<file path="src/rtl/mips_pipe_pkg.sv">
// Shared definitions for the MIPS pipeline hazard logic: forwarding selects,
// HI/LO tracker state encoding and the register-match helper.
package mips_pipe_pkg;

   localparam logic [1:0] FWD_RF  = 2'b00;
   localparam logic [1:0] FWD_WB  = 2'b01;
   localparam logic [1:0] FWD_MEM = 2'b10;

   typedef enum logic {
      ST_RUN     = 1'b0,
      ST_MD_BUSY = 1'b1
   } md_state_e;

   // $zero is hard-wired, so it never produces a dependency.
   function automatic logic reg_match(input logic [4:0] src, input logic [4:0] dst,
                                      input logic wr_en);
      return wr_en && (src != 5'd0) && (src == dst);
   endfunction

endpackage

</file>
<file path="src/rtl/hazard_fwd_sel.sv">
// Forwarding selector for one EX operand: MEM ALU result beats WB result,
// which beats the register file.
module hazard_fwd_sel
   import mips_pipe_pkg::*;
(
   input  logic [4:0] src_i,
   input  logic       mem_wr_i,
   input  logic       mem_load_i,
   input  logic [4:0] dst_mem_i,
   input  logic       wb_wr_i,
   input  logic [4:0] dst_wb_i,
   output logic [1:0] fwd_o
);

   always_comb begin
      fwd_o = FWD_RF;
      // A load in MEM has no data yet; fall through so an older WB write can still win.
      if (reg_match(src_i, dst_mem_i, mem_wr_i) && !mem_load_i) begin
         fwd_o = FWD_MEM;
      end else if (reg_match(src_i, dst_wb_i, wb_wr_i)) begin
         fwd_o = FWD_WB;
      end
   end

endmodule

</file>
<file path="src/rtl/hazard_unit.sv">
// Hazard and forwarding controller for the five-stage MIPS pipeline, including
// the HI/LO busy tracker that holds mfhi/mflo in decode.
module hazard_unit
   import mips_pipe_pkg::*;
#(
   parameter int unsigned MULDIV_LAT = 4
) (
   input  logic       clk,
   input  logic       reset,
   input  logic [4:0] rs_id_i,
   input  logic [4:0] rt_id_i,
   input  logic       rs_used_id_i,
   input  logic       rt_used_id_i,
   input  logic       branch_id_i,
   input  logic       branch_taken_id_i,
   input  logic       hilo_rd_id_i,
   input  logic       valid_ex_i,
   input  logic       reg_wr_ex_i,
   input  logic       mem_to_reg_ex_i,
   input  logic       muldiv_ex_i,
   input  logic [4:0] dst_ex_i,
   input  logic [4:0] rs_ex_i,
   input  logic [4:0] rt_ex_i,
   input  logic       valid_mem_i,
   input  logic       reg_wr_mem_i,
   input  logic       mem_to_reg_mem_i,
   input  logic [4:0] dst_mem_i,
   input  logic       reg_wr_wb_i,
   input  logic [4:0] dst_wb_i,
   output logic       stall_if_o,
   output logic       stall_id_o,
   output logic       clr_id_o,
   output logic       clr_ex_o,
   output logic [1:0] fwd_a_ex_o,
   output logic [1:0] fwd_b_ex_o,
   output logic       muldiv_busy_o
);

   localparam int unsigned CntW = $clog2(MULDIV_LAT + 1);

   md_state_e       state_q, state_d;
   logic [CntW-1:0] md_cnt_q, md_cnt_d;

   logic ex_wr, mem_wr, md_start;
   logic ex_hit, mem_load_hit;
   logic load_use, br_dep, hilo_dep, stall;

   assign ex_wr    = valid_ex_i & reg_wr_ex_i;
   assign mem_wr   = valid_mem_i & reg_wr_mem_i;
   assign md_start = valid_ex_i & muldiv_ex_i;

   always_comb begin
      ex_hit = (rs_used_id_i && reg_match(rs_id_i, dst_ex_i, ex_wr)) ||
               (rt_used_id_i && reg_match(rt_id_i, dst_ex_i, ex_wr));
      mem_load_hit = mem_to_reg_mem_i &&
                     ((rs_used_id_i && reg_match(rs_id_i, dst_mem_i, mem_wr)) ||
                      (rt_used_id_i && reg_match(rt_id_i, dst_mem_i, mem_wr)));
      load_use = mem_to_reg_ex_i && ex_hit;
      br_dep   = branch_id_i && (ex_hit || mem_load_hit);
      hilo_dep = hilo_rd_id_i && (muldiv_busy_o || md_start);
      stall    = load_use || br_dep || hilo_dep;
   end

   assign stall_if_o = stall;
   assign stall_id_o = stall;
   assign clr_ex_o   = stall;
   // An unresolved branch must not flush the instruction behind it.
   assign clr_id_o   = branch_taken_id_i & ~stall;

   hazard_fwd_sel u_fwd_a (
      .src_i      (rs_ex_i),
      .mem_wr_i   (mem_wr),
      .mem_load_i (mem_to_reg_mem_i),
      .dst_mem_i  (dst_mem_i),
      .wb_wr_i    (reg_wr_wb_i),
      .dst_wb_i   (dst_wb_i),
      .fwd_o      (fwd_a_ex_o)
   );

   hazard_fwd_sel u_fwd_b (
      .src_i      (rt_ex_i),
      .mem_wr_i   (mem_wr),
      .mem_load_i (mem_to_reg_mem_i),
      .dst_mem_i  (dst_mem_i),
      .wb_wr_i    (reg_wr_wb_i),
      .dst_wb_i   (dst_wb_i),
      .fwd_o      (fwd_b_ex_o)
   );

   always_ff @(posedge clk or negedge reset) begin
      if (!reset) begin
         state_q  <= ST_RUN;
         md_cnt_q <= '0;
      end else begin
         state_q  <= state_d;
         md_cnt_q <= md_cnt_d;
      end
   end

   always_comb begin
      state_d  = state_q;
      md_cnt_d = md_cnt_q;
      unique case (state_q)
         ST_RUN: begin
            if (md_start) begin
               state_d  = ST_MD_BUSY;
               md_cnt_d = CntW'(MULDIV_LAT);
            end
         end
         ST_MD_BUSY: begin
            // A back-to-back mul/div should be blocked by hilo_dep; restart the window if not.
            if (md_start) begin
               md_cnt_d = CntW'(MULDIV_LAT);
            end else if (md_cnt_q == CntW'(1)) begin
               state_d  = ST_RUN;
               md_cnt_d = '0;
            end else begin
               md_cnt_d = md_cnt_q - CntW'(1);
            end
         end
         default: begin
            state_d  = ST_RUN;
            md_cnt_d = '0;
         end
      endcase
   end

   always_comb begin
      muldiv_busy_o = (state_q == ST_MD_BUSY);
   end

endmodule

</file>
<file path="config.mk">
export PLATFORM = ihp-sg13g2
export DESIGN_NAME = hazard_unit
export DESIGN_NICKNAME = d
export VERILOG_FILES = /design/src/rtl/mips_pipe_pkg.sv /design/src/rtl/hazard_fwd_sel.sv /design/src/rtl/hazard_unit.sv
export SDC_FILE = /design/constraint.sdc
export NUM_CORES = 1
export LEC_CHECK = 0
export ABC_AREA = 1
export BUFFER_PORTS_ARGS = -buffer_cell sg13g2_buf_1
export CORE_AREA = 22 22 85 88
export DETAILED_ROUTE_END_ITERATION = 6
export DIE_AREA = 0 0 107 110
export PLACE_DENSITY_LB_ADDON = 0.12
export SYNTH_ARGS = -nofsm -noshare
export SYNTH_HDL_FRONTEND = slang
export SYNTH_HIERARCHICAL = 1
export SYNTH_SLANG_ARGS = --single-unit
</file>
<file path="constraint.sdc">
create_clock -name clk -period 1.2 [get_ports clk]
set_input_delay 0.12 -clock clk [delete_from_list [all_inputs] [get_ports clk]]
set_output_delay 0.12 -clock clk [all_outputs]
set_load 0.05 [all_outputs]
</file>
== Word level (Yosys, flattened, before mapping) ==
Cells that the tools add are included.
Storage, ports and cells
  bits of input ports: 50
  bits in registers: 4
  output and inout port bits: 9
  word-level logic and storage cells: 68
Operators by class
  reductions and logical operators: 37
  add/sub/neg operators: 1
  mux-type cells: 12
  equality and inequality tests: 10
  bitwise gates (word level): 6
Operators by type and width (number)
  $eq 5x5->1: 8
  $logic_and 1x1->1: 26
  $reduce_bool 5->1: 4
  $mux 3: 3
  $logic_or 1x1->1: 6
  $pmux 3 s2: 1
  $mux 1: 5
  $and 1x1->1: 4
  $mux 2: 2
  $eq 3x1->1 const B: 1
  $sub 3x1->3 const B: 1
  $ne 2x2->1 const B: 1
  $not 1->1: 2
  $pmux 1 s2: 1
  $logic_not 1->1: 1

== Depth between registers and ports, before layout ==
Gate-level depths: netlist of the first run.
  depth in word-level cells: 12
  depth in mapped cells: 12
  gate-level depth less buffers: 12

== Modules after synthesis ==
Netlist of the first run, hierarchy kept.
By module, submodules not included
  hazard_unit: times used 1, cells an instance 113, seq. area each 196.0 um^2, area an instance 1143.1 um^2
  hazard_fwd_sel: times used 2, cells an instance 38, seq. area each 0.0 um^2, area an instance 379.2 um^2

== Worst setup path after synthesis of the first run ==
No wires, ideal clock.
  path type: input port to output port
  start point: input port rt_id_i[4]
  end point: output port clr_id_o
  path buffers: 0
  arrival: 0.913 ns
  data required time: 1.080 ns
  cell stages on the path: 11
  slack: 0.167 ns
  cell sequence: nor2_2 -> nand2b_2 -> nor2_2 -> nor2_1 -> nand2_1 -> nand2_2 -> nand2_2 -> nand2_2 -> nand2_2 -> nand2_2 -> nor2b_2
Between the ends
  longest elaborated chain between the ends: 12
  elaborated cells between the ends (all ways): 19
  those cells by class: eq/ne (2); bitwise (2); reduce/logical (15)
Ends and longest elaborated chain
  start, declared: line hazard_unit.sv:11  | input logic [4:0] rt_id_i,
  $reduce_bool 5->1: line mips_pipe_pkg.sv:17  | return wr_en && (src != 5'd0) && (src == dst);
  $logic_and 1x1->1 (2 in a row): line mips_pipe_pkg.sv:17
  $logic_and 1x1->1: line hazard_unit.sv:57  | (rt_used_id_i && reg_match(rt_id_i, dst_mem_i, mem_wr)));
  $logic_or 1x1->1: line hazard_unit.sv:56  | ((rs_used_id_i && reg_match(rs_id_i, dst_mem_i, mem_wr)) ||
  $logic_and 1x1->1: line hazard_unit.sv:55  | mem_load_hit = mem_to_reg_mem_i &&
  $logic_or 1x1->1: line hazard_unit.sv:59  | br_dep = branch_id_i && (ex_hit || mem_load_hit);
  $logic_and 1x1->1: line hazard_unit.sv:59
  $logic_or 1x1->1 * (2 in a row): line hazard_unit.sv:61  | stall = load_use || br_dep || hilo_dep;
  named net clr_ex_o: line hazard_unit.sv:33  | output logic clr_ex_o,
  $not 1->1 *: line hazard_unit.sv:68  | assign clr_id_o = branch_taken_id_i & ~stall;
  $and 1x1->1 *: line hazard_unit.sv:68
  end, declared: line hazard_unit.sv:32  | output logic clr_id_o,
Mark *: on every way through the listed nets, which the timed path passes. The rest lies on a longest branch.

== Final worst setup path of the first run ==
  start point: input port dst_mem_i[2]
  end point: output port clr_id_o
Between the ends
  longest elaborated chain between the ends: 11
  elaborated cells between the ends (all ways): 14
  those cells by class: eq/ne (2); bitwise (2); reduce/logical (10)
Ends and longest elaborated chain
  start, declared: line hazard_unit.sv:27  | input logic [4:0] dst_mem_i,
  $eq 5x5->1: line mips_pipe_pkg.sv:17
  $logic_and 1x1->1: line mips_pipe_pkg.sv:17
  $logic_and 1x1->1 (on tied branches): line hazard_unit.sv:56, hazard_unit.sv:57
  $logic_or 1x1->1 *: line hazard_unit.sv:56
  $logic_and 1x1->1 *: line hazard_unit.sv:55
  $logic_or 1x1->1 *: line hazard_unit.sv:59
  $logic_and 1x1->1 *: line hazard_unit.sv:59
  $logic_or 1x1->1 * (2 in a row): line hazard_unit.sv:61
  $not 1->1 *: line hazard_unit.sv:68
  $and 1x1->1 *: line hazard_unit.sv:68
Mark *: on every way between the ends. The rest lies on a longest branch, timed or not.

==> impl_metrics.env, run 1 <==
export IMPL_status="completed"
export IMPL_cts_buffers=3
export IMPL_crit_path_start_kind="input port"
export IMPL_ys_types=20
export IMPL_area_growth_syn_to_layout_pct=27.3
export IMPL_hold_viol=0
export IMPL_crit_arrival_ns=0.98
export IMPL_grt_overflow=0
export IMPL_io_pins=59
export IMPL_synth_seq_cells=4
export IMPL_setup_viol=0
export IMPL_tap_cells=0
export IMPL_syn_area_per_cell_um2=10.1
export IMPL_endpoint_kind="primary output"
export IMPL_vias_per_cell=4.57
export IMPL_hpwl_mm=4.08
export IMPL_worstMarginPinSlew_ns=0.229
export IMPL_cts_setup_buffers=0
export IMPL_rows=17
export IMPL_num_antenna_cells=0
export IMPL_total_power_mw=0.837
export IMPL_final_min_clock_period_ns=1.10
export IMPL_path_buf_inv=2
export IMPL_p_leak_nw=109
export IMPL_clock_skew_ns=0.000170
export IMPL_ctsRootBufferMaster="buf_2"
export IMPL_fanout_violations=0
export IMPL_path_max_fanout=4
export IMPL_rsz0062_at_grt="no"
export IMPL_postRouteAntennaNets=0
export IMPL_cts_tree="built"
export IMPL_cp_data_required_time_ns=1.08
export IMPL_ys_warn_count=5
export IMPL_fmax_mhz=906
export IMPL_yosys_area_share_simple_pct=55.5
export IMPL_maxCapViolCount=0
export IMPL_synth_xor_area_share_pct=18.3
export IMPL_gp_congestion=0.562
export IMPL_dieWidth_um=107
export IMPL_grt_first_pass_wirelength_mm=7.19
export IMPL_path_class="in2out"
export IMPL_synth_mux_area_fraction_pct=0
export IMPL_cpMaxStageDelayCell="buf_1"
export IMPL_antenna_found_initial=0
export IMPL_min_path_type="in2reg"
export IMPL_core_area_um2=4040
export IMPL_cp_cell_sequence="buf_1 > xnor2_1 > nand2_1 > nor2_1 > nand2_1 > nand2_1 > nand2b_2 > nand2_2 > nand2_2 > nand2_2 > nor2b_2 > buf_1"
export IMPL_cts_buffer_depth=2
export IMPL_tns_ns=0
export IMPL_report_final_slew_viol_count=0
export IMPL_drtIter0Drc=43
export IMPL_slowest_delay_ns=0.18
export IMPL_die_h_um=110
export IMPL_wl_per_cell_um=18.1
export IMPL_synth_fp_nets=239
export IMPL_place_port_buffers=58
export IMPL_critPathTopFamily="simple AND/OR/NAND/NOR gates"
export IMPL_initial_core_util_pct=47.1
export IMPL_relSlewSlack_pct=90.9
export IMPL_first_pass_iters=4
export IMPL_drc=0
export IMPL_cts_sinks=4
export IMPL_nNetsFinal=303
export IMPL_grt_pass1_vias=1203
export IMPL_drive_above_1_share_pct=23.1
export IMPL_ys_seq_area_share_pct=10.3
export IMPL_clk_latency_ns=0.14
export IMPL_finalWirelength_mm=4.55
export IMPL_synth_comb_area_leader="simple AND/OR/NAND/NOR gates"
export IMPL_vdd_drop_max_uv=10100
export IMPL_grt_max_degree=7
export IMPL_p_per_area_nw_per_um2=346
export IMPL_clk_pin_slew_ns=0.03
export IMPL_syn_area_um2=1900
export IMPL_via_count=1148
export IMPL_fillers=265
export IMPL_synth_flop_cell="dfrbpq_1"
export IMPL_fin_crit_sh_pct=92.0
export IMPL_syn_inst=189
export IMPL_die_area_um2=11800
export IMPL_rrSetupSlack_ns=0.50
export IMPL_cts_max_level=1
export IMPL_synth_compound_area_share_pct=5.73
export IMPL_track_usage_pct=5.60
export IMPL_hold_slack_ns=0.167
[metrics by stage]
stage	cell area, um2	std cells	util (%)	setup slack (ns)
2_1_floorplan	1900	189	-	0.167
3_3_place_gp	2380	248	58.9	0.0861
3_5_place_dp	2380	248	58.9	0.0709
4_1_cts	2410	251	59.6	0.0561
5_1_grt	2420	251	59.9	0.00496
6_report	2420	251	59.9	0.0962
[kinds of logic after synthesis]
group,after synthesis
flops,4
simple gates,120
buf+inv,29
compound gates,12
xor+xnor,24
[power breakdown]
group          total (mW)  switching, mW  internal [mW]
combinational       0.455          0.261          0.194
clock              0.0847         0.0359         0.0488
sequential          0.297         0.0286          0.268
total               0.837          0.326          0.511
[area by class of cell]
type | count | area (um2) | share of cell area, %
Multi-Input combinational cell | 156 | 1520 | 62.7
Timing Repair Buffer | 61 | 503 | 20.8
Sequential cell | 4 | 196 | 8.10
Inverter | 27 | 178 | 7.35
Clock buffer | 3 | 27.2 | 1.12
[final timing paths]
kind	depth (start not counted)	to	startpoint
min	3	muldiv_busy_o	muldiv_ex_i
min in group asynchronous	1	md_cnt_q[0]	reset
min reg2reg	1	md_cnt_q[2]	md_cnt_q[2]
max	12	clr_id_o	dst_mem_i[2]
max reg2reg	4	md_cnt_q[2]	muldiv_busy_o
max in group asynchronous	1	md_cnt_q[1]	reset
[flip-flops by register name (all words and copies together) (netlist names)]
signal	cells
md_cnt_q	3
muldiv_busy_o	1
[per-layer routing]
layer,up-vias,track usage [%],wire length (um)
Metal1,691,-,-
Metal2,455,13.7,2420
Metal3,2,9.14,2120
Metal4,0,0,6
Metal5,-,0,0
[layout by cell type (no fill, tap or decap)]
cell type / count
buf_2: 5
or2_1: 2
xnor2_1: 18
nand2_2: 13
nor2b_1: 2
o21ai_1: 3
nand3_1: 7
nand2b_2: 2
nor2_1: 17
nor3_1: 1
inv_4: 4
inv_1: 18
inv_2: 5
nand2_1: 47
dfrbpq_1: 4
nor2b_2: 4
a21oi_1: 9
nor2_2: 21
buf_8: 3
xor2_1: 6
buf_4: 1
nand2b_1: 4
buf_1: 55
[worst min-delay path, stage by stage]
cell	delay, ns
buf_1	0.05
nand2_1	0.05
o21ai_1	0.05
[timing repair]
item                       CTS  global route
hold buffers                 0             0
gates resized for setup      0             4
setup endpoints to repair    0             4
[synth_stat cells (all sizes together) (3+ instances only)]
cell	count	area, um2
nor2	38	348
o21ai	3	27.2
nor2b	6	68.9
dfrbpq	4	196
inv	27	178
nand2	60	483
nand3	7	63.5
xor2	6	87.1
nand2b	6	65.3
a21oi	9	81.6
xnor2	18	261
Power figures use the tool's default switching activity.
==> run 2: changes to the inputs <==
--- a/config.mk
+++ b/config.mk
@@ -7,10 +7,11 @@
 export LEC_CHECK = 0
 export ABC_AREA = 1
 export BUFFER_PORTS_ARGS = -buffer_cell sg13g2_buf_1
-export CORE_AREA = 22 22 85 88
+export CORE_AREA = 24 24 87 90
 export DETAILED_ROUTE_END_ITERATION = 6
-export DIE_AREA = 0 0 107 110
+export DIE_AREA = 0 0 111 114
 export PLACE_DENSITY_LB_ADDON = 0.12
+export SETUP_SLACK_MARGIN = 0.1
 export SYNTH_ARGS = -nofsm -noshare
 export SYNTH_HDL_FRONTEND = slang
 export SYNTH_HIERARCHICAL = 1
==> run 2 against run 1 <==
Against the previous run:
- cell count unchanged
- first-iteration DRC count down 16%
- register-to-register slack about the same
- combinational power up 6.6%
- largest cell class unchanged
- non-clock buffer count unchanged
- sequential share of layout area down 0.22 points
- utilization up 5.5 points
- global-route usage down 0.31 points
- flip-flop and latch count unchanged
==> impl_metrics.env, run 2 (synthesized netlist as in run 1, its figures left out) <==
export IMPL_cts_sinks=4
export IMPL_final_min_clock_period_ns=1.04
export IMPL_min_path_type="in2reg"
export IMPL_vdd_drop_max_uv=5440
export IMPL_path_max_fanout=3
export IMPL_clock_skew_ns=0.00140
export IMPL_cts_max_level=1
export IMPL_rsz0062_at_grt="no"
export IMPL_placed_area_um2=2380
export IMPL_total_power_mw=0.865
export IMPL_clk_pin_slew_ns=0.03
export IMPL_status="completed"
export IMPL_path_class="in2out"
export IMPL_grt_first_pass_wirelength_mm=7.44
export IMPL_cts_tree="built"
export IMPL_p_leak_nw=92.0
export IMPL_num_antenna_cells=0
export IMPL_cts_setup_buffers=0
export IMPL_endpoint_kind="primary output"
export IMPL_die_h_um=114
export IMPL_place_port_buffers=58
export IMPL_core_area_um2=3800
export IMPL_dp_cells=248
export IMPL_nNetsFinal=303
export IMPL_worstMarginPinSlew_ns=0.227
export IMPL_crit_path_start_kind="input port"
export IMPL_relSlewSlack_pct=90.9
export IMPL_finalWirelength_mm=4.77
export IMPL_clk_latency_ns=0.14
export IMPL_vias_per_cell=4.76
export IMPL_ctsRootBufferMaster="buf_2"
export IMPL_rows=16
export IMPL_drc=0
export IMPL_hold_viol=0
export IMPL_fin_cells=251
export IMPL_fmax_mhz=960
export IMPL_postRouteAntennaNets=0
export IMPL_final_common_cell="nand2_1"
export IMPL_fin_crit_sh_pct=86.8
export IMPL_wl_per_cell_um=19.0
export IMPL_pwr_share_clk_pct=9.4
export IMPL_intPower_mw=0.531
export IMPL_final_cell_mix="nand2_1, buf_1, nor2_2, inv_1, xnor2_1"
export IMPL_drtIter0Drc=36
export IMPL_hold_depth=3
export IMPL_report_final_slew_viol_count=0
export IMPL_final_area_um2=2490
export IMPL_cts_buffers=3
export IMPL_setup_slack_ns=0.159
export IMPL_grt_pass1_vias=1269
export IMPL_track_usage_pct=5.29
export IMPL_maxCapViolCount=0
export IMPL_gp_congestion=0.533
export IMPL_first_pass_iters=4
export IMPL_die_area_um2=12700
export IMPL_antenna_found_initial=0
export IMPL_p_switching_mw=0.333
export IMPL_pre_cts_slack_ns=0.0750
export IMPL_fillers=233
export IMPL_switching_share_pct=38.5
export IMPL_crit_arrival_ns=0.92
export IMPL_pwr_share_seq_pct=34.4
export IMPL_tns_ns=0
export IMPL_largest_reg_flops=3
export IMPL_dieWidth_um=111
export IMPL_cts_buffer_depth=2
export IMPL_setup_viol=0
export IMPL_area_growth_syn_to_layout_pct=30.8
export IMPL_power_frac_comb_pct=56.1
export IMPL_fanout_violations=0
export IMPL_drive_above_1_share_pct=30.3
export IMPL_p_per_area_nw_per_um2=348
export IMPL_grt_max_degree=7
export IMPL_grt_overflow=0
export IMPL_cp_data_required_time_ns=1.08
export IMPL_hpwl_mm=4.25
export IMPL_reg2reg_depth=4
export IMPL_io_pins=59
export IMPL_initial_core_util_pct=50.0
export IMPL_tap_cells=0
export IMPL_regMostFlops="md_cnt_q"
export IMPL_via_count=1195
run 2: final cells by class:
cell class                 count  area, um2  area share [%]
sequential                     4        196            7.88
clock buffer                   3       27.2            1.09
inverter                      27        178            7.15
timing repair buffer          61        548            22.0
multi-input combinational    156       1540            61.9
run 2: final timing paths:
kind                                     from       endpoint  slack (ns)
max in group asynchronous               reset    md_cnt_q[2]        0.96
worst max-delay path               rt_id_i[2]       clr_ex_o        0.16
min in group asynchronous               reset  muldiv_busy_o        0.22
worst min-delay path              muldiv_ex_i  muldiv_busy_o        0.16
worst min register to register    md_cnt_q[0]    md_cnt_q[0]        0.30
worst max register to register  muldiv_busy_o    md_cnt_q[2]        0.49
run 2: layer usage:
| metal | track usage (%) | wire length, um |
|---|---|---|
| Metal2 | 13.3 | 2650 |
| Metal4 | 0.309 | 76 |
| Metal3 | 8.30 | 2030 |
| Metal5 | 0 | 0 |
run 2: metrics by stage:
stage / util [%] / hold slack (ns)
after CTS: 63.6 / 0.155
after floorplan: - / 0.217
after global routing: 65.4 / 0.167
after detailed placement: 62.6 / 0.294
after global placement: 62.6 / 0.290
final: 65.4 / 0.160
run 2: power by group through the flow:
stage	Combinational, mW	Sequential [mW]	Clock [mW]
2_1_floorplan	0.258	0.318	0
3_3_place_gp	0.448	0.299	0
3_5_place_dp	0.452	0.301	0
4_1_cts	0.463	0.299	0.0837
5_1_grt	0.535	0.306	0.0887
6_report	0.485	0.298	0.0815
run 2: timing repair:
item,4_1_cts,5_1_grt
resized for setup,5,20
endpoints found under the setup margin,4,4
pin swaps,0,3
hold buffers,0,0
run 2: critical path, cell delays in order:
cell and delay, ns:
buf_1 0.09, xnor2_1 0.11, nand2_1 0.07, nor2_1 0.08, nand2_2 0.07, nand2_2 0.04
nand2_2 0.04, nand2_2 0.04, nand2_2 0.04, nand2_2 0.05, buf_8 0.09, buf_8 0.08
==> run 3: changes to the inputs <==
--- a/config.mk
+++ b/config.mk
@@ -10,7 +10,7 @@
 export CORE_AREA = 24 24 87 90
 export DETAILED_ROUTE_END_ITERATION = 6
 export DIE_AREA = 0 0 111 114
-export PLACE_DENSITY_LB_ADDON = 0.12
+export PLACE_DENSITY_LB_ADDON = 0.3
 export SETUP_SLACK_MARGIN = 0.1
 export SYNTH_ARGS = -nofsm -noshare
 export SYNTH_HDL_FRONTEND = slang
==> run 3 against run 2 <==
Against the previous run:
- first-iteration DRC count grew 19%
- critical endpoint is now clr_id_o
- count of clock-buffer cells in the layout is the same
- utilization shrank 0.86 points
- die area is the same
- combinational power shrank 1%
- non-clock buffer count shrank 1
- setup slack gained 0.0093 ns
- largest cell class unchanged
==> impl_metrics.env, run 3 (synthesized netlist as in run 1, its figures left out) <==
export IMPL_status="completed"
export IMPL_nNetsFinal=302
export IMPL_core_area_um2=3800
export IMPL_slowest_delay_ns=0.13
export IMPL_pwr_share_clk_pct=9.2
export IMPL_wl_metal3_mm=1.81
export IMPL_final_cell_mix="nand2_1, buf_1, nor2_2, inv_1, xnor2_1"
export IMPL_path_class="in2out"
export IMPL_regMostFlops="md_cnt_q"
export IMPL_cts_setup_buffers=0
export IMPL_final_area_um2=2450
export IMPL_io_pins=59
export IMPL_wl_metal2_mm=2.95
export IMPL_relSlewSlack_pct=91.0
export IMPL_path_max_fanout=3
export IMPL_p_leak_nw=95.4
export IMPL_die_h_um=114
export IMPL_initial_core_util_pct=50.0
export IMPL_antenna_found_initial=0
export IMPL_dr_wl_metal4_um=25
export IMPL_fmax_mhz=969
export IMPL_crit_arrival_ns=0.91
export IMPL_final_common_cell="nand2_1"
export IMPL_setup_slack_ns=0.168
export IMPL_grt_overflow=0
export IMPL_maxCapViolCount=0
export IMPL_first_pass_iters=4
export IMPL_cts_buffer_depth=2
export IMPL_cts_sinks=4
export IMPL_clk_pin_slew_ns=0.03
export IMPL_endpoint_kind="primary output"
export IMPL_num_antenna_cells=0
export IMPL_fin_crit_sh_pct=86.0
export IMPL_via_count=1161
export IMPL_switching_share_pct=38.3
export IMPL_ctsRootBufferMaster="buf_2"
export IMPL_total_power_mw=0.851
export IMPL_report_final_slew_viol_count=0
export IMPL_pwr_share_seq_pct=34.7
export IMPL_postCtsHoldBufs=0
export IMPL_final_core_util_pct=64.6
export IMPL_p_per_area_nw_per_um2=346
export IMPL_cp_data_required_time_ns=1.08
export IMPL_intPower_mw=0.525
export IMPL_grt_first_pass_wirelength_mm=7.46
export IMPL_cp_cell_sequence="buf_1 > nand2b_2 > nor2_2 > nor2_1 > nand2_1 > nand2_2 > nand2_2 > nand2_2 > nand2_2 > nand2_2 > nor2b_2 > buf_4"
export IMPL_cpMaxStageDelayCell="buf_4"
export IMPL_placed_area_um2=2370
export IMPL_dieWidth_um=111
export IMPL_drc=0
export IMPL_hold_viol=0
export IMPL_vias_per_cell=4.64
export IMPL_place_port_buffers=58
export IMPL_cts_max_level=1
export IMPL_pre_cts_slack_ns=0.0735
export IMPL_die_area_um2=12700
export IMPL_vdd_drop_max_uv=10600
export IMPL_hpwl_mm=4.44
export IMPL_critPathTopFamily="simple AND/OR/NAND/NOR gates"
export IMPL_final_min_clock_period_ns=1.03
export IMPL_area_growth_syn_to_layout_pct=29.1
export IMPL_wl_per_cell_um=19.1
export IMPL_postRouteAntennaNets=0
export IMPL_grt_max_degree=7
export IMPL_track_usage_pct=5.21
export IMPL_crit_path_start_kind="input port"
export IMPL_clock_skew_ns=0.00177
export IMPL_cts_tree="built"
export IMPL_drive_above_1_share_pct=28.0
export IMPL_gp_congestion=0.530
export IMPL_largest_reg_flops=3
export IMPL_tap_cells=0
export IMPL_min_path_type="in2reg"
export IMPL_fillers=237
export IMPL_finalWirelength_mm=4.79
export IMPL_power_frac_comb_pct=56.2
export IMPL_rows=16
export IMPL_path_buf_inv=2
export IMPL_drtIter0Drc=43
export IMPL_rsz0062_at_grt="no"
export IMPL_setup_viol=0
export IMPL_grt_pass1_vias=1252
export IMPL_fanout_violations=0
export IMPL_p_switching_mw=0.326
export IMPL_clk_latency_ns=0.13
export IMPL_cpMostUsedCell="nand2_2"
export IMPL_tns_ns=0
export IMPL_worstMarginPinSlew_ns=0.227
export IMPL_cts_buffers=3
==> run 3: cell count changes in the layout (fill, tap and decap cells not counted), sizes merged <==
cell | previous run | this run
buf | 64 | 63
==> run 3: per-layer routing <==
| layer | track usage [%] | part of all wire [%] | vias up |
|---|---|---|---|
| Metal5 | 0 | 0 | - |
| Metal4 | 0 | 0.52 | 0 |
| Metal3 | 7.45 | 38 | 8 |
| Metal2 | 14.3 | 62 | 466 |
| Metal1 | - | - | 687 |
==> run 3: final timing paths <==
path                             start       endpoint  slack [ns]  depth (start not counted)
setup / recovery            rt_id_i[2]       clr_id_o        0.17                         12
hold / removal             muldiv_ex_i  muldiv_busy_o        0.17                          3
setup reg to reg           md_cnt_q[0]    md_cnt_q[2]        0.51                          5
hold reg to reg            md_cnt_q[2]    md_cnt_q[2]        0.30                          1
max in group asynchronous        reset    md_cnt_q[0]        0.95                          1
min in group asynchronous        reset  muldiv_busy_o        0.23                          1
==> run 3: area by class of cell <==
| cell class | instances | area, um2 | area share, % |
|---|---|---|---|
| multi-input combinational | 156 | 1530 | 62.2 |
| timing repair buffer | 60 | 528 | 21.5 |
| sequential | 4 | 196 | 7.98 |
| inverter | 27 | 178 | 7.24 |
| clock buffer | 3 | 27.2 | 1.11 |
==> run 3: worst min-delay path: stages <==
cell and delay (ns):
buf_1 0.05, nand2_1 0.05, o21ai_1 0.05
==> run 3: timing repair <==
| action | in CTS | in global routing |
|---|---|---|
| resized for setup | 5 | 12 |
| pin swaps | 0 | 0 |
| endpoints found under the setup margin | 4 | 4 |
| hold endpoints to repair | 0 | 0 |
==> run 3: metrics by stage <==
step,cells,hold slack (ns)
global placement,247,0.292
finish,250,0.168
detailed placement,247,0.292
global route,250,0.182
CTS,250,0.174
floorplan,189,0.217
==> run 3: power by group through the flow <==
stage	logic (mW)	clock network, mW	registers (mW)
2_1_floorplan	0.258	0	0.318
3_3_place_gp	0.451	0	0.294
3_5_place_dp	0.460	0	0.296
4_1_cts	0.464	0.0785	0.294
5_1_grt	0.525	0.0840	0.302
6_report	0.478	0.0779	0.295
